==> src/rtl/lcd_bus_arbiter.sv <==
// Arbiter sharing the lcd_interface command port between lcd_init (until init_finish) and lcd_id.
// Optional watchdog on WAIT_BUSY/WAIT_DONE enabled by defining LCD_ARB_TIMEOUT_EN.
`timescale 1ns/1ps
module lcd_bus_arbiter #(
    parameter int unsigned TIMEOUT_CYCLES = 4096,
    parameter int unsigned BUSY_WAIT_MAX  = 4
) (
    input  logic        clk,
    input  logic        rst_n,
    input  logic        init_we,
    input  logic        init_wr,
    input  logic        init_rs,
    input  logic [15:0] init_data,
    input  logic        init_finish,
    output logic        init_write_ok,
    input  logic        id_we,
    input  logic        id_wr,
    input  logic        id_lcd_rs,
    input  logic [15:0] id_data,
    input  logic        id_fm,
    input  logic        id_read_color,
    output logic        id_busy,
    output logic        id_write_color_ok,
    output logic [15:0] intf_data,
    output logic        intf_we,
    output logic        intf_wr,
    output logic        intf_lcd_rs,
    output logic        intf_id_fm,
    output logic        intf_read_color,
    input  logic        intf_busy,
    input  logic        intf_init_write_ok,
    input  logic        intf_write_color_ok,
    output logic        arb_err
);

    typedef enum logic [2:0] {
        S_IDLE,
        S_ISSUE,
        S_WAIT_BUSY,
        S_WAIT_DONE,
        S_DONE
    } state_e;

    typedef enum logic {
        OWN_INIT = 1'b0,
        OWN_ID   = 1'b1
    } owner_e;

    typedef struct packed {
        logic        wr;
        logic        rs;
        logic        fm;
        logic        rc;
        logic [15:0] data;
    } cmd_t;

    localparam int BW_W = (BUSY_WAIT_MAX > 2) ? $clog2(BUSY_WAIT_MAX) : 1;
    localparam logic [BW_W-1:0] BW_LAST = BW_W'(BUSY_WAIT_MAX - 1);

    state_e          state_q, state_d;
    owner_e          owner_q, owner_d;
    cmd_t            cmd_q, cmd_d;
    logic [BW_W-1:0] bw_cnt_q, bw_cnt_d;
    logic            ack_seen_q, ack_seen_d;
    logic            we_q, we_d;
    logic            init_ok_q, init_ok_d;
    logic            id_ok_q, id_ok_d;
    logic            id_busy_q, id_busy_d;

`ifdef LCD_ARB_TIMEOUT_EN
    logic [31:0] to_cnt_q, to_cnt_d;
    logic        err_q, err_d;
    logic        in_wait;
    logic        timeout_hit;
    logic        err_set;

    assign in_wait     = (state_q == S_WAIT_BUSY) || (state_q == S_WAIT_DONE);
    assign timeout_hit = in_wait && (to_cnt_q == TIMEOUT_CYCLES - 1);
    assign to_cnt_d    = in_wait ? to_cnt_q + 32'd1 : 32'd0;
    assign err_d       = err_q | err_set;

    always_ff @(posedge clk or negedge rst_n) begin
        if (!rst_n) begin
            to_cnt_q <= 32'd0;
            err_q    <= 1'b0;
        end else begin
            to_cnt_q <= to_cnt_d;
            err_q    <= err_d;
        end
    end

    assign arb_err = err_q;
`else
    assign arb_err = 1'b0;
`endif

    // NOTE: every combinational output is defaulted first so no path can infer a latch.
    always_comb begin
        state_d    = state_q;
        owner_d    = owner_q;
        cmd_d      = cmd_q;
        bw_cnt_d   = '0;
        ack_seen_d = ack_seen_q | intf_init_write_ok | intf_write_color_ok;
`ifdef LCD_ARB_TIMEOUT_EN
        err_set    = 1'b0;
`endif

        case (state_q)
            S_IDLE: begin
                if (!init_finish && init_we) begin
                    state_d = S_ISSUE;
                    owner_d = OWN_INIT;
                    cmd_d   = '{wr: init_wr, rs: init_rs, fm: 1'b0, rc: 1'b0, data: init_data};
                end else if (init_finish && id_we) begin
                    state_d = S_ISSUE;
                    owner_d = OWN_ID;
                    cmd_d   = '{wr: id_wr, rs: id_lcd_rs, fm: id_fm, rc: id_read_color, data: id_data};
                end
            end
            S_ISSUE: begin
                // Acks left over from the previous command must not complete this one.
                ack_seen_d = 1'b0;
                state_d    = S_WAIT_BUSY;
            end
            S_WAIT_BUSY: begin
                bw_cnt_d = bw_cnt_q + BW_W'(1);
                if (intf_busy) begin
                    state_d = S_WAIT_DONE;
                end else if (ack_seen_q || (bw_cnt_q == BW_LAST)) begin
                    state_d = S_DONE;
                end
            end
            S_WAIT_DONE: begin
                if (!intf_busy) begin
                    state_d = S_DONE;
                end
            end
            S_DONE:  state_d = S_IDLE;
            default: state_d = S_IDLE;
        endcase

`ifdef LCD_ARB_TIMEOUT_EN
        if (timeout_hit && (state_d != S_DONE)) begin
            state_d = S_DONE;
            err_set = 1'b1;
        end
`endif

        // Outputs are registered from the next state so they line up with state_q.
        we_d      = (state_d == S_ISSUE);
        init_ok_d = (state_d == S_DONE) && (owner_q == OWN_INIT);
        id_ok_d   = (state_d == S_DONE) && (owner_q == OWN_ID);
        id_busy_d = !init_finish || (state_d != S_IDLE);
    end

    // NOTE: sequential state uses non-blocking assignments so all flops update from pre-edge values.
    always_ff @(posedge clk or negedge rst_n) begin
        if (!rst_n) begin
            state_q    <= S_IDLE;
            owner_q    <= OWN_INIT;
            cmd_q      <= '0;
            bw_cnt_q   <= '0;
            ack_seen_q <= 1'b0;
            we_q       <= 1'b0;
            init_ok_q  <= 1'b0;
            id_ok_q    <= 1'b0;
            id_busy_q  <= 1'b1;
        end else begin
            state_q    <= state_d;
            owner_q    <= owner_d;
            cmd_q      <= cmd_d;
            bw_cnt_q   <= bw_cnt_d;
            ack_seen_q <= ack_seen_d;
            we_q       <= we_d;
            init_ok_q  <= init_ok_d;
            id_ok_q    <= id_ok_d;
            id_busy_q  <= id_busy_d;
        end
    end

    assign intf_we           = we_q;
    assign intf_data         = cmd_q.data;
    assign intf_wr           = cmd_q.wr;
    assign intf_lcd_rs       = cmd_q.rs;
    assign intf_id_fm        = cmd_q.fm;
    assign intf_read_color   = cmd_q.rc;
    assign init_write_ok     = init_ok_q;
    assign id_write_color_ok = id_ok_q;
    assign id_busy           = id_busy_q;

endmodule
==> config.mk <==
export PLATFORM = ihp-sg13g2
export DESIGN_NAME = lcd_bus_arbiter
export DESIGN_NICKNAME = d
export VERILOG_FILES = /design/src/rtl/lcd_bus_arbiter.sv
export SDC_FILE = /design/constraint.sdc
export NUM_CORES = 1
export LEC_CHECK = 0
export BUFFER_PORTS_ARGS = -buffer_cell sg13g2_buf_2
export CORE_MARGIN = 35
export CORE_UTILIZATION = 47
export DETAILED_ROUTE_END_ITERATION = 7
export PLACE_DENSITY = 0.77
export SLEW_MARGIN = 40
export SYNTH_ARGS = -nofsm -noshare
export SYNTH_HDL_FRONTEND = slang
export SYNTH_SLANG_ARGS = --single-unit
==> constraint.sdc <==
create_clock -name clk -period 2.9 [get_ports clk]
set_input_delay 0.29 -clock clk [delete_from_list [all_inputs] [get_ports clk]]
set_output_delay 0.29 -clock clk [all_outputs]
set_load 0.01 [all_outputs]
==> impl_metrics.tcl, run 1 <==
set metrics [dict create \
    slew_viol_final 0 \
    placedInstanceArea_um2 3206 \
    synth_cell_type_count 21 \
    dr.pass1.iters 4 \
    fin_nets 241 \
    synth_area_leader_cell "dfrbpq_1" \
    crit_fanout 8 \
    port_buffers 69 \
    finClkSkew_ns 0.004199 \
    ys_seq_area_frac 0.5829 \
    clk_latency_ns 0.21 \
    post_drt_wl_per_cell_um 33.20 \
    syn_to_final_growth_pct 28.27 \
    syn_nets 158 \
    place_congestion 0.5528 \
    num_antenna_cells 0 \
    slowest_stage "buf_1" \
    crit_path_cell_trace "buf_2, nor2b_1, buf_1, buf_1, mux2_1, mux2_1" \
    hp-class "in2reg" \
    cts.repair.resized 0 \
    synth_cells 112 \
    die_x_um 144.5 \
    synthFlopType "dfrbpq_1" \
    worst_setup_path_start_kind "primary input" \
    post-route-period-util 0.4456 \
    drt-total-wl_um 6441 \
    synth_area_leaders "dfrbpq_1 (58%), mux2_1 (24%), nor3_1 (2.4%)" \
    tap_cells 0 \
    pwr-share-seq 0.599 \
    root_buffer "buf_4" \
    setup_viol 0 \
    crit_path_end_kind "flop" \
    globalRouteOverflowTotal 0 \
    cts_made_buffers 9 \
    fanout_violations 0 \
    finalSetupTns_ns 0 \
    drv_cap 0 \
    ctsHtreeMaxLevel 3 \
    post-dp-hpwl_um 5573 \
    status "complete, no violations" \
    vias 1060 \
    die-area_um2 20870 \
    clock_sinks 31 \
    ff2ff_path_depth 4 \
    grt_max_degree 9 \
    postRouteAntennaNets 0 \
    hold_viol 0 \
    cp.arrival_ns 1.38 \
    grt_pass1_wl_um 9122 \
    whs_path_depth 3 \
    die_y_um 144.5 \
    synth_top_area_frac 0.5829 \
    grtUsageTotal 0.04133 \
    cts_hold_buf 0 \
    grt_pass1_vias 1149 \
    cp_slowest_stage_delay_ns 0.26 \
    cts.clk_slew.worst_paths_ns 0.04 \
    clock_path_buffers 2 \
    netlist_area_um2 2605 \
    p_leak_nw 128.4 \
    drt_iter0_drc 29 \
    swShare 0.2261 \
    final_area_um2 3342 \
    rsz0062_at_grt "no" \
    clkPwrFrac 0.135 \
    cts_setup_buffers 0 \
    p_switching_w 0.0003464 \
    ys_warn_count 1 \
    initial_core_util 0.5147 \
    vdd_drop_max_uv 3542 \
    drc_errors 0 \
    combPwrFrac 0.266 \
    avgSynthCellArea_um2 23.26 \
    worst_pin_slew_ns 0.2248 \
    ys_ff_latch 31 \
    via_per_inst 5.464 \
    p_int_w 0.001186 \
    period_minus_slack_ns 1.292 \
    pin_count 71 \
    final_layout_size_suffix_gt1_frac 0.4175 \
    max_freq_mhz 773.8 \
    pwr_density_cell_nw_per_um2 458.5 \
    tritoncts "done" \
    max_slew_margin 0.9104 \
    antenna_found_initial 0 \
    crit_required_ns 2.99 \
    core_um2 5062 \
    worst-setup-path-type "in2reg" \
    rows 18 \
]
==> metrics by stage <==
stage / util / hold WS [ns] / power [W] / worst slack (ns) / cells
2_1_floorplan: - / 0.2515 / 0.001152 / 1.879 / 112
3_3_place_gp: 0.6333 / 0.2686 / 0.001327 / 1.422 / 184
3_5_place_dp: 0.6333 / 0.2794 / 0.001342 / 1.372 / 184
4_1_cts: 0.6602 / 0.2496 / 0.001552 / 1.597 / 194
5_1_grt: 0.6602 / 0.2517 / 0.001609 / 1.544 / 194
6_report: 0.6602 / 0.2563 / 0.001532 / 1.608 / 194
==> worst max-delay path: cells and delay by family <==
family        cells  cell delay (ns)
mux               2             0.32
simple gates      1             0.20
buf+inv           3             0.56
==> power by group through the flow <==
stage	Sequential [W]	Clock, W	Combinational (W)
after global routing	0.000935	0.000228	0.000447
final	0.000918	0.000207	0.000408
after detailed placement	0.000923	0	0.000418
after floorplan	0.000938	0	0.000213
after global placement	0.000918	0	0.000409
after CTS	0.000920	0.000213	0.000419
==> cells in the final DEF, fill, tap and decap left out <==
cell type	n
a21oi_2	1
nand2b_1	2
buf_1	8
mux2_1	34
nor2b_1	1
nand3_1	3
o21ai_1	6
and2_1	1
xnor2_1	1
buf_4	9
inv_1	7
nor3_1	7
nor2_1	3
dfrbpq_1	31
nand2_1	3
mux2_2	2
a21oi_1	3
buf_2	69
or3_1	1
a21o_1	1
tielo	1
==> layout make-up <==
cell class	count	area, µm²
clock inverters	1	5.443
clock buffers	9	130.6
flip-flops and latches	31	1519
fillers	254	1720
tie cells	1	7.258
multi-input cells	69	963.4
inverters	6	32.66
repair buffers	77	684.0
==> final timing paths <==
check                                    from              end  slack, ns
worst max-delay path                  init_we    intf_data[15]       1.61
worst min-delay path            id_read_color  intf_read_color       0.26
worst max register to register     state_q[1]    intf_data[15]       1.69
worst min register to register        owner_q    init_write_ok       0.29
max in group asynchronous               rst_n      intf_lcd_rs       2.13
min in group asynchronous               rst_n       state_q[2]       0.28
==> flip-flops by register name, indices dropped and copies added, names as in the netlist <==
| signal | cells |
|---|---|
| intf_data | 16 |
| state_q | 3 |
| id_busy | 1 |
| init_write_ok | 1 |
| ack_seen_q | 1 |
| intf_lcd_rs | 1 |
| bw_cnt_q | 2 |
| intf_read_color | 1 |
| intf_id_fm | 1 |
| intf_we | 1 |
| id_write_color_ok | 1 |
| intf_wr | 1 |
| owner_q | 1 |
==> layer usage <==
layer,global-route usage,up-vias,routed length (µm)
Metal3,0.06431,13,2683
Metal4,0,3,54
Metal1,-,580,-
Metal5,0,-,16
Metal2,0.1053,464,3687
==> synthesized netlist by cell type (2+ instances only) <==
| cell type | count |
|---|---|
| a21oi_1 | 3 |
| buf_4 | 2 |
| buf_8 | 2 |
| dfrbpq_1 | 31 |
| inv_1 | 6 |
| mux2_1 | 34 |
| mux2_2 | 2 |
| nand2_1 | 3 |
| nand2b_1 | 2 |
| nand3_1 | 3 |
| nor2_1 | 3 |
| nor3_1 | 7 |
| o21ai_1 | 6 |
==> kinds of logic after synthesis <==
logic type             synth area share
AND/OR/NAND/NOR                 0.07033
flip-flops                       0.5829
multiplexers                     0.2521
XOR/XNOR                       0.005571
buffers and inverters           0.04457
AO/OA/AOI/OAI                   0.04178
other                          0.002786
(Power assumes the default switching activity.)
==> inputs of run 2 (changes only) <==
ABC_AREA = 1   (was unset)
clock period = 1.2 ns   (was 2.9 ns; I/O delays follow)
==> run 2 against run 1 <==
  * Power grew 140%
  * Count of clock-buffer cells in the layout is the same
  * Wire length grew 3.5%
==> impl_metrics.tcl, run 2 <==
set metrics [dict create \
    status "complete, no violations" \
    syn_nets 205 \
    netlist_area_um2 2598 \
    post-route-period-util 0.7796 \
    initial_core_util 0.5166 \
    tap_cells 0 \
    root_buffer "buf_4" \
    power_w 0.003604 \
    grt_pass1_wl_um 9453 \
    wl_metal3_um 2815 \
    finClkSkew_ns 0.004523 \
    post-dp-hpwl_um 5795 \
    clock_sinks 31 \
    drv_cap 0 \
    max_freq_mhz 1069 \
    final_layout_size_suffix_gt1_frac 0.3443 \
    tritoncts "done" \
    num_antenna_cells 0 \
    fin_nets 291 \
    routed-wl-metal4_um 160 \
    synth_area_leader_cell "dfrbpq_1" \
    globalRouteOverflowTotal 0 \
    die-area_um2 20840 \
    synth_most_common_cell "o21ai_1" \
    finalSetupTns_ns 0 \
    crit_path_end_kind "flop" \
    place_congestion 0.5472 \
    ys_ff_latch 31 \
    crit_fanout 8 \
    clock_path_buffers 2 \
    final_common_cell "buf_2" \
    drc_errors 0 \
    grtUsageTotal 0.04275 \
    pin_count 71 \
    core_um2 5030 \
    fanout_violations 0 \
    cp.arrival_ns 1.02 \
    synthSimpleGateAreaFrac 0.2102 \
    largest_reg_flops 16 \
    synth_cell_type_count 18 \
    via_per_inst 5.234 \
    p_leak_nw 123.0 \
    worst_setup_path_start_kind "flop" \
    crit_required_ns 1.28 \
    setup_viol 0 \
    drt-metal2-wl_um 3690 \
    grt_max_degree 9 \
    postRouteAntennaNets 0 \
    vias 1277 \
    final_cell_mix "buf_2 (69), o21ai_1 (39), nand2_1 (31), dfrbpq_1 (31), nand2b_1 (18)" \
    period_minus_slack_ns 0.9355 \
    rsz0062_at_grt "no" \
    pwr_density_cell_nw_per_um2 1063 \
    worst_pin_slew_ns 0.2216 \
    drt-total-wl_um 6666 \
    fin_util 0.6742 \
    slew_viol_final 0 \
    synth_xor_area_frac 0 \
    die_x_um 144.4 \
    hold_ws_ns 0.09214 \
    ys_seq_area_frac 0.5845 \
    cts.repair.resized 0 \
    post_drt_wl_per_cell_um 27.32 \
    hp-class "in2reg" \
    cts_hold_buf 0 \
    drt_iter0_drc 76 \
    ys_warn_count 1 \
    synth_comb_area_leader "simple AND/OR/NAND/NOR gates" \
    synthFlopType "dfrbpq_1" \
    ctsHtreeMaxLevel 3 \
    dr.pass1.iters 4 \
    port_buffers 69 \
    synth_compound_area_frac 0.1432 \
    max_slew_margin 0.9116 \
    worst-setup-path-type "reg2reg" \
    grt_pass1_vias 1298 \
    avgSynthCellArea_um2 16.34 \
    clk_latency_ns 0.21 \
    synth_top_area_frac 0.5845 \
    synth_cells 159 \
    rows 18 \
    synth_area_leaders "dfrbpq_1 (58%), o21ai_1 (14%), nand2_1 (8.7%)" \
    cts_setup_buffers 0 \
    synth.mux.area_fraction 0 \
    antenna_found_initial 0 \
    cts.clk_slew.worst_paths_ns 0.03 \
    synthTopCellsByCount "o21ai_1 (39), dfrbpq_1 (31), nand2_1 (31)" \
    syn_to_final_growth_pct 30.52 \
    vdd_drop_max_uv 6505 \
    die_y_um 144.4 \
    hold_viol 0 \
    cts_made_buffers 9 \
]
==> run 2: cell types whose count changed after synthesis, moves of 4 or more <==
cell,before,now
o21ai_1,6,39
nor2_1,3,7
mux2_1,34,0
nand2_1,3,31
nor3_1,7,3
inv_1,6,10
nand2b_1,2,18
==> run 2: cells by family after synthesis <==
group	Yosys count
buf+inv	20
other cells	1
simple gates	66
compound gates	41
flops	31
==> run 2: layer usage <==
metal | global-route usage | vias up | share of wire
Metal3 | 0.06628 | 26 | 0.42
Metal4 | 0 | 0 | 0.024
Metal5 | 0 | - | 0
Metal2 | 0.1092 | 545 | 0.55
Metal1 | - | 706 | -
==> run 2: path summary, 6_finish.rpt <==
| check | cells past startpoint | slack, ns | end | start |
|---|---|---|---|---|
| min in group asynchronous | 1 | 0.15 | state_q[1] | rst_n |
| worst min register to register | 1 | 0.25 | init_write_ok | owner_q |
| worst max-delay path | 5 | 0.26 | intf_read_color | state_q[2] |
| max in group asynchronous | 2 | 0.76 | bw_cnt_q[1] | rst_n |
| worst max register to register | 5 | 0.26 | intf_read_color | state_q[2] |
| worst min-delay path | 3 | 0.09 | intf_id_fm | id_fm |
==> run 2: final cells by class <==
class                   instances  area (µm²)
fillers                       259        1638
flip-flops and latches         31        1519
multi-input cells             107       918.1
repair buffers                 84       749.3
clock buffers                   9       130.6
inverters                      11       61.69
tie cells                       1       7.258
clock inverters                 1       5.443
==> run 2: metrics by stage <==
stage,worst slack [ns],area (µm²),instances
final,0.2645,3391,244
after global routing,0.1954,3391,244
after CTS,0.2619,3391,244
after detailed placement,0.2439,3255,234
after global placement,0.2974,3255,234
after floorplan,0.5007,2598,159
==> run 2: where the power goes <==
part / switching [W] / internal [W] / total (W)
registers: 0.000145 / 0.00202 / 0.00216
clock network: 0.000225 / 0.000276 / 0.000501
logic: 0.000516 / 0.000424 / 0.000940
==> run 2: critical path: stages (launching register included) <==
cell      delay [ns]
dfrbpq_1        0.21
nor3_2          0.13
nand2_2         0.15
buf_4           0.13
buf_4           0.09
o21ai_1         0.09
==> inputs of run 3 (changes only) <==
clock period = 0.93 ns   (was 1.2 ns; I/O delays follow)
==> run 3 against run 2 <==
  * Setup slack worse by 0.17 ns
  * Final area is 1.2% higher
  * First-iteration DRC count is 12% lower
  * Sequential power is 30% higher
  * Worst hold slack worse by 0.033 ns
  * Highest routed layer unchanged
==> impl_metrics.tcl, run 3 (synthesis gave the netlist of run 2 again) <==
set metrics [dict create \
    final_cell_count_no_fill 249 \
    drt_iter0_drc 67 \
    p_switching_w 0.001157 \
    pwr_density_cell_nw_per_um2 1364 \
    cts_made_buffers 9 \
    clock_sinks 31 \
    grt_pass1_vias 1360 \
    clk_latency_ns 0.21 \
    post-route-period-util 0.9030 \
    ctsHtreeMaxLevel 3 \
    port_buffers 69 \
    fillers 260 \
    globalRouteOverflowTotal 0 \
    placedInstanceArea_um2 3262 \
    dr.pass1.iters 4 \
    swShare 0.2471 \
    drc_errors 0 \
    largest_reg_flops 16 \
    crit_path_end_kind "flop" \
    hold_start "id_read_color" \
    r2r-start "state_q[2]" \
    tritoncts "done" \
    worst-setup-path-type "reg2reg" \
    place.detailed.instances 236 \
    fanout_violations 0 \
    postRouteAntennaNets 0 \
    pwr-share-seq 0.598 \
    cts.clk_slew.worst_paths_ns 0.04 \
    antenna_found_initial 0 \
    grt_max_degree 9 \
    clkPwrFrac 0.138 \
    drt-metal2-wl_um 3874 \
    cp.arrival_ns 0.92 \
    setup_viol 0 \
    hp-class "in2reg" \
    cp-startpoint "state_q[2]" \
    core_um2 5030 \
    drt-total-wl_um 6888 \
    root_buffer "buf_4" \
    grtUsageTotal 0.04418 \
    slowest_stage "dfrbpq_1" \
    syn_to_final_growth_pct 32.12 \
    slew_viol_final 0 \
    wl_metal3_um 2895 \
    hold_ws_ns 0.05931 \
    via_per_inst 5.321 \
    period_minus_slack_ns 0.8398 \
    p_leak_nw 119.4 \
    die_x_um 144.4 \
    hold_viol 0 \
    die-area_um2 20840 \
    finalSetupTns_ns 0 \
    num_antenna_cells 0 \
    crit_path_cell_trace "nor3_2, nand2_2, buf_2, o21ai_1" \
    finClkSkew_ns 0.005141 \
    tap_cells 0 \
    final_layout_size_suffix_gt1_frac 0.3614 \
    fin_nets 296 \
    place_congestion 0.5427 \
    pin_count 71 \
    rsz0062_at_grt "no" \
    vdd_drop_max_uv 8975 \
    worst_setup_path_start_kind "flop" \
    grt_pass1_wl_um 9792 \
    clock_path_buffers 2 \
    initial_core_util 0.5166 \
    max_freq_mhz 1191 \
    post-dp-hpwl_um 5909 \
    combPwrFrac 0.264 \
    final_cell_mix "buf_2 (76), o21ai_1 (39), nand2_1 (31), dfrbpq_1 (31), nand2b_1 (18)" \
    routed-wl-metal4_um 118 \
    crit_required_ns 1.01 \
    status "complete, no violations" \
    cp_slowest_stage_delay_ns 0.21 \
    die_y_um 144.4 \
    cts_hold_buf 0 \
    rows 18 \
    post_drt_wl_per_cell_um 27.66 \
    final_common_cell "buf_2" \
    drv_cap 0 \
    final_area_um2 3433 \
    vias 1325 \
    fin_util 0.6825 \
    worst_pin_slew_ns 0.2277 \
    max_slew_margin 0.9092 \
    p_int_w 0.003525 \
    crit_fanout 8 \
]
-- run 3: cell types whose count changed in the layout (fill, tap and decap cells not counted), sizes merged --
cell  delta
buf      +5
-- run 3: metrics by stage --
| step | total power (W) | setup WS, ns |
|---|---|---|
| finish | 0.004682 | 0.09022 |
| global route | 0.004948 | 0.002971 |
| CTS | 0.004700 | 0.03695 |
| detailed placement | 0.004052 | 0.05150 |
| global placement | 0.003988 | 0.09966 |
| floorplan | 0.003423 | 0.2307 |
-- run 3: layout make-up --
type                            count  area (µm²)  share of cell area
Clock buffer                        9       130.6             0.03806
Clock inverter                      1       5.443            0.001586
Inverter                           11       61.69             0.01797
Multi-Input combinational cell    107       918.1              0.2674
Sequential cell                    31        1519              0.4424
Tie cell                            1       7.258            0.002114
Timing Repair Buffer               89       791.1              0.2304
-- run 3: timing repair --
action,4_1_cts,5_1_grt
setup buffers,0,3
hold endpoints to repair,0,0
resized for setup,0,5
endpoints found under the setup margin,0,18
-- run 3: power by group through the flow --
stage	combinational [W]	sequential [W]	clock (W)
2_1_floorplan	0.000553	0.00287	0
6_report	0.00124	0.00280	0.000645
3_3_place_gp	0.00119	0.00280	0
4_1_cts	0.00124	0.00280	0.000660
3_5_place_dp	0.00124	0.00282	0
5_1_grt	0.00140	0.00284	0.000704
-- run 3: layer usage --
layer / vias up / part of all wire / track usage
Metal5: - / 0 / 0
Metal2: 580 / 0.56 / 0.1100
Metal1: 721 / - / -
Metal4: 0 / 0.017 / 0
Metal3: 24 / 0.42 / 0.07072
-- run 3: path summary, 6_finish.rpt --
check,slack (ns),endpoint,depth (start not counted)
setup / recovery,0.09,intf_data[7],4
hold / removal,0.06,intf_read_color,3
setup reg to reg,0.09,intf_data[7],4
hold reg to reg,0.26,init_write_ok,1
max in group asynchronous,0.53,intf_data[10],2
min in group asynchronous,0.10,intf_data[0],1
-- run 3: worst max-delay path, delay by kind of cell (launching register included) --
kind            cells  cell delay (ns)
compound gates      1             0.10
buf+inv             1             0.15
flops               1             0.21
simple gates        2             0.25
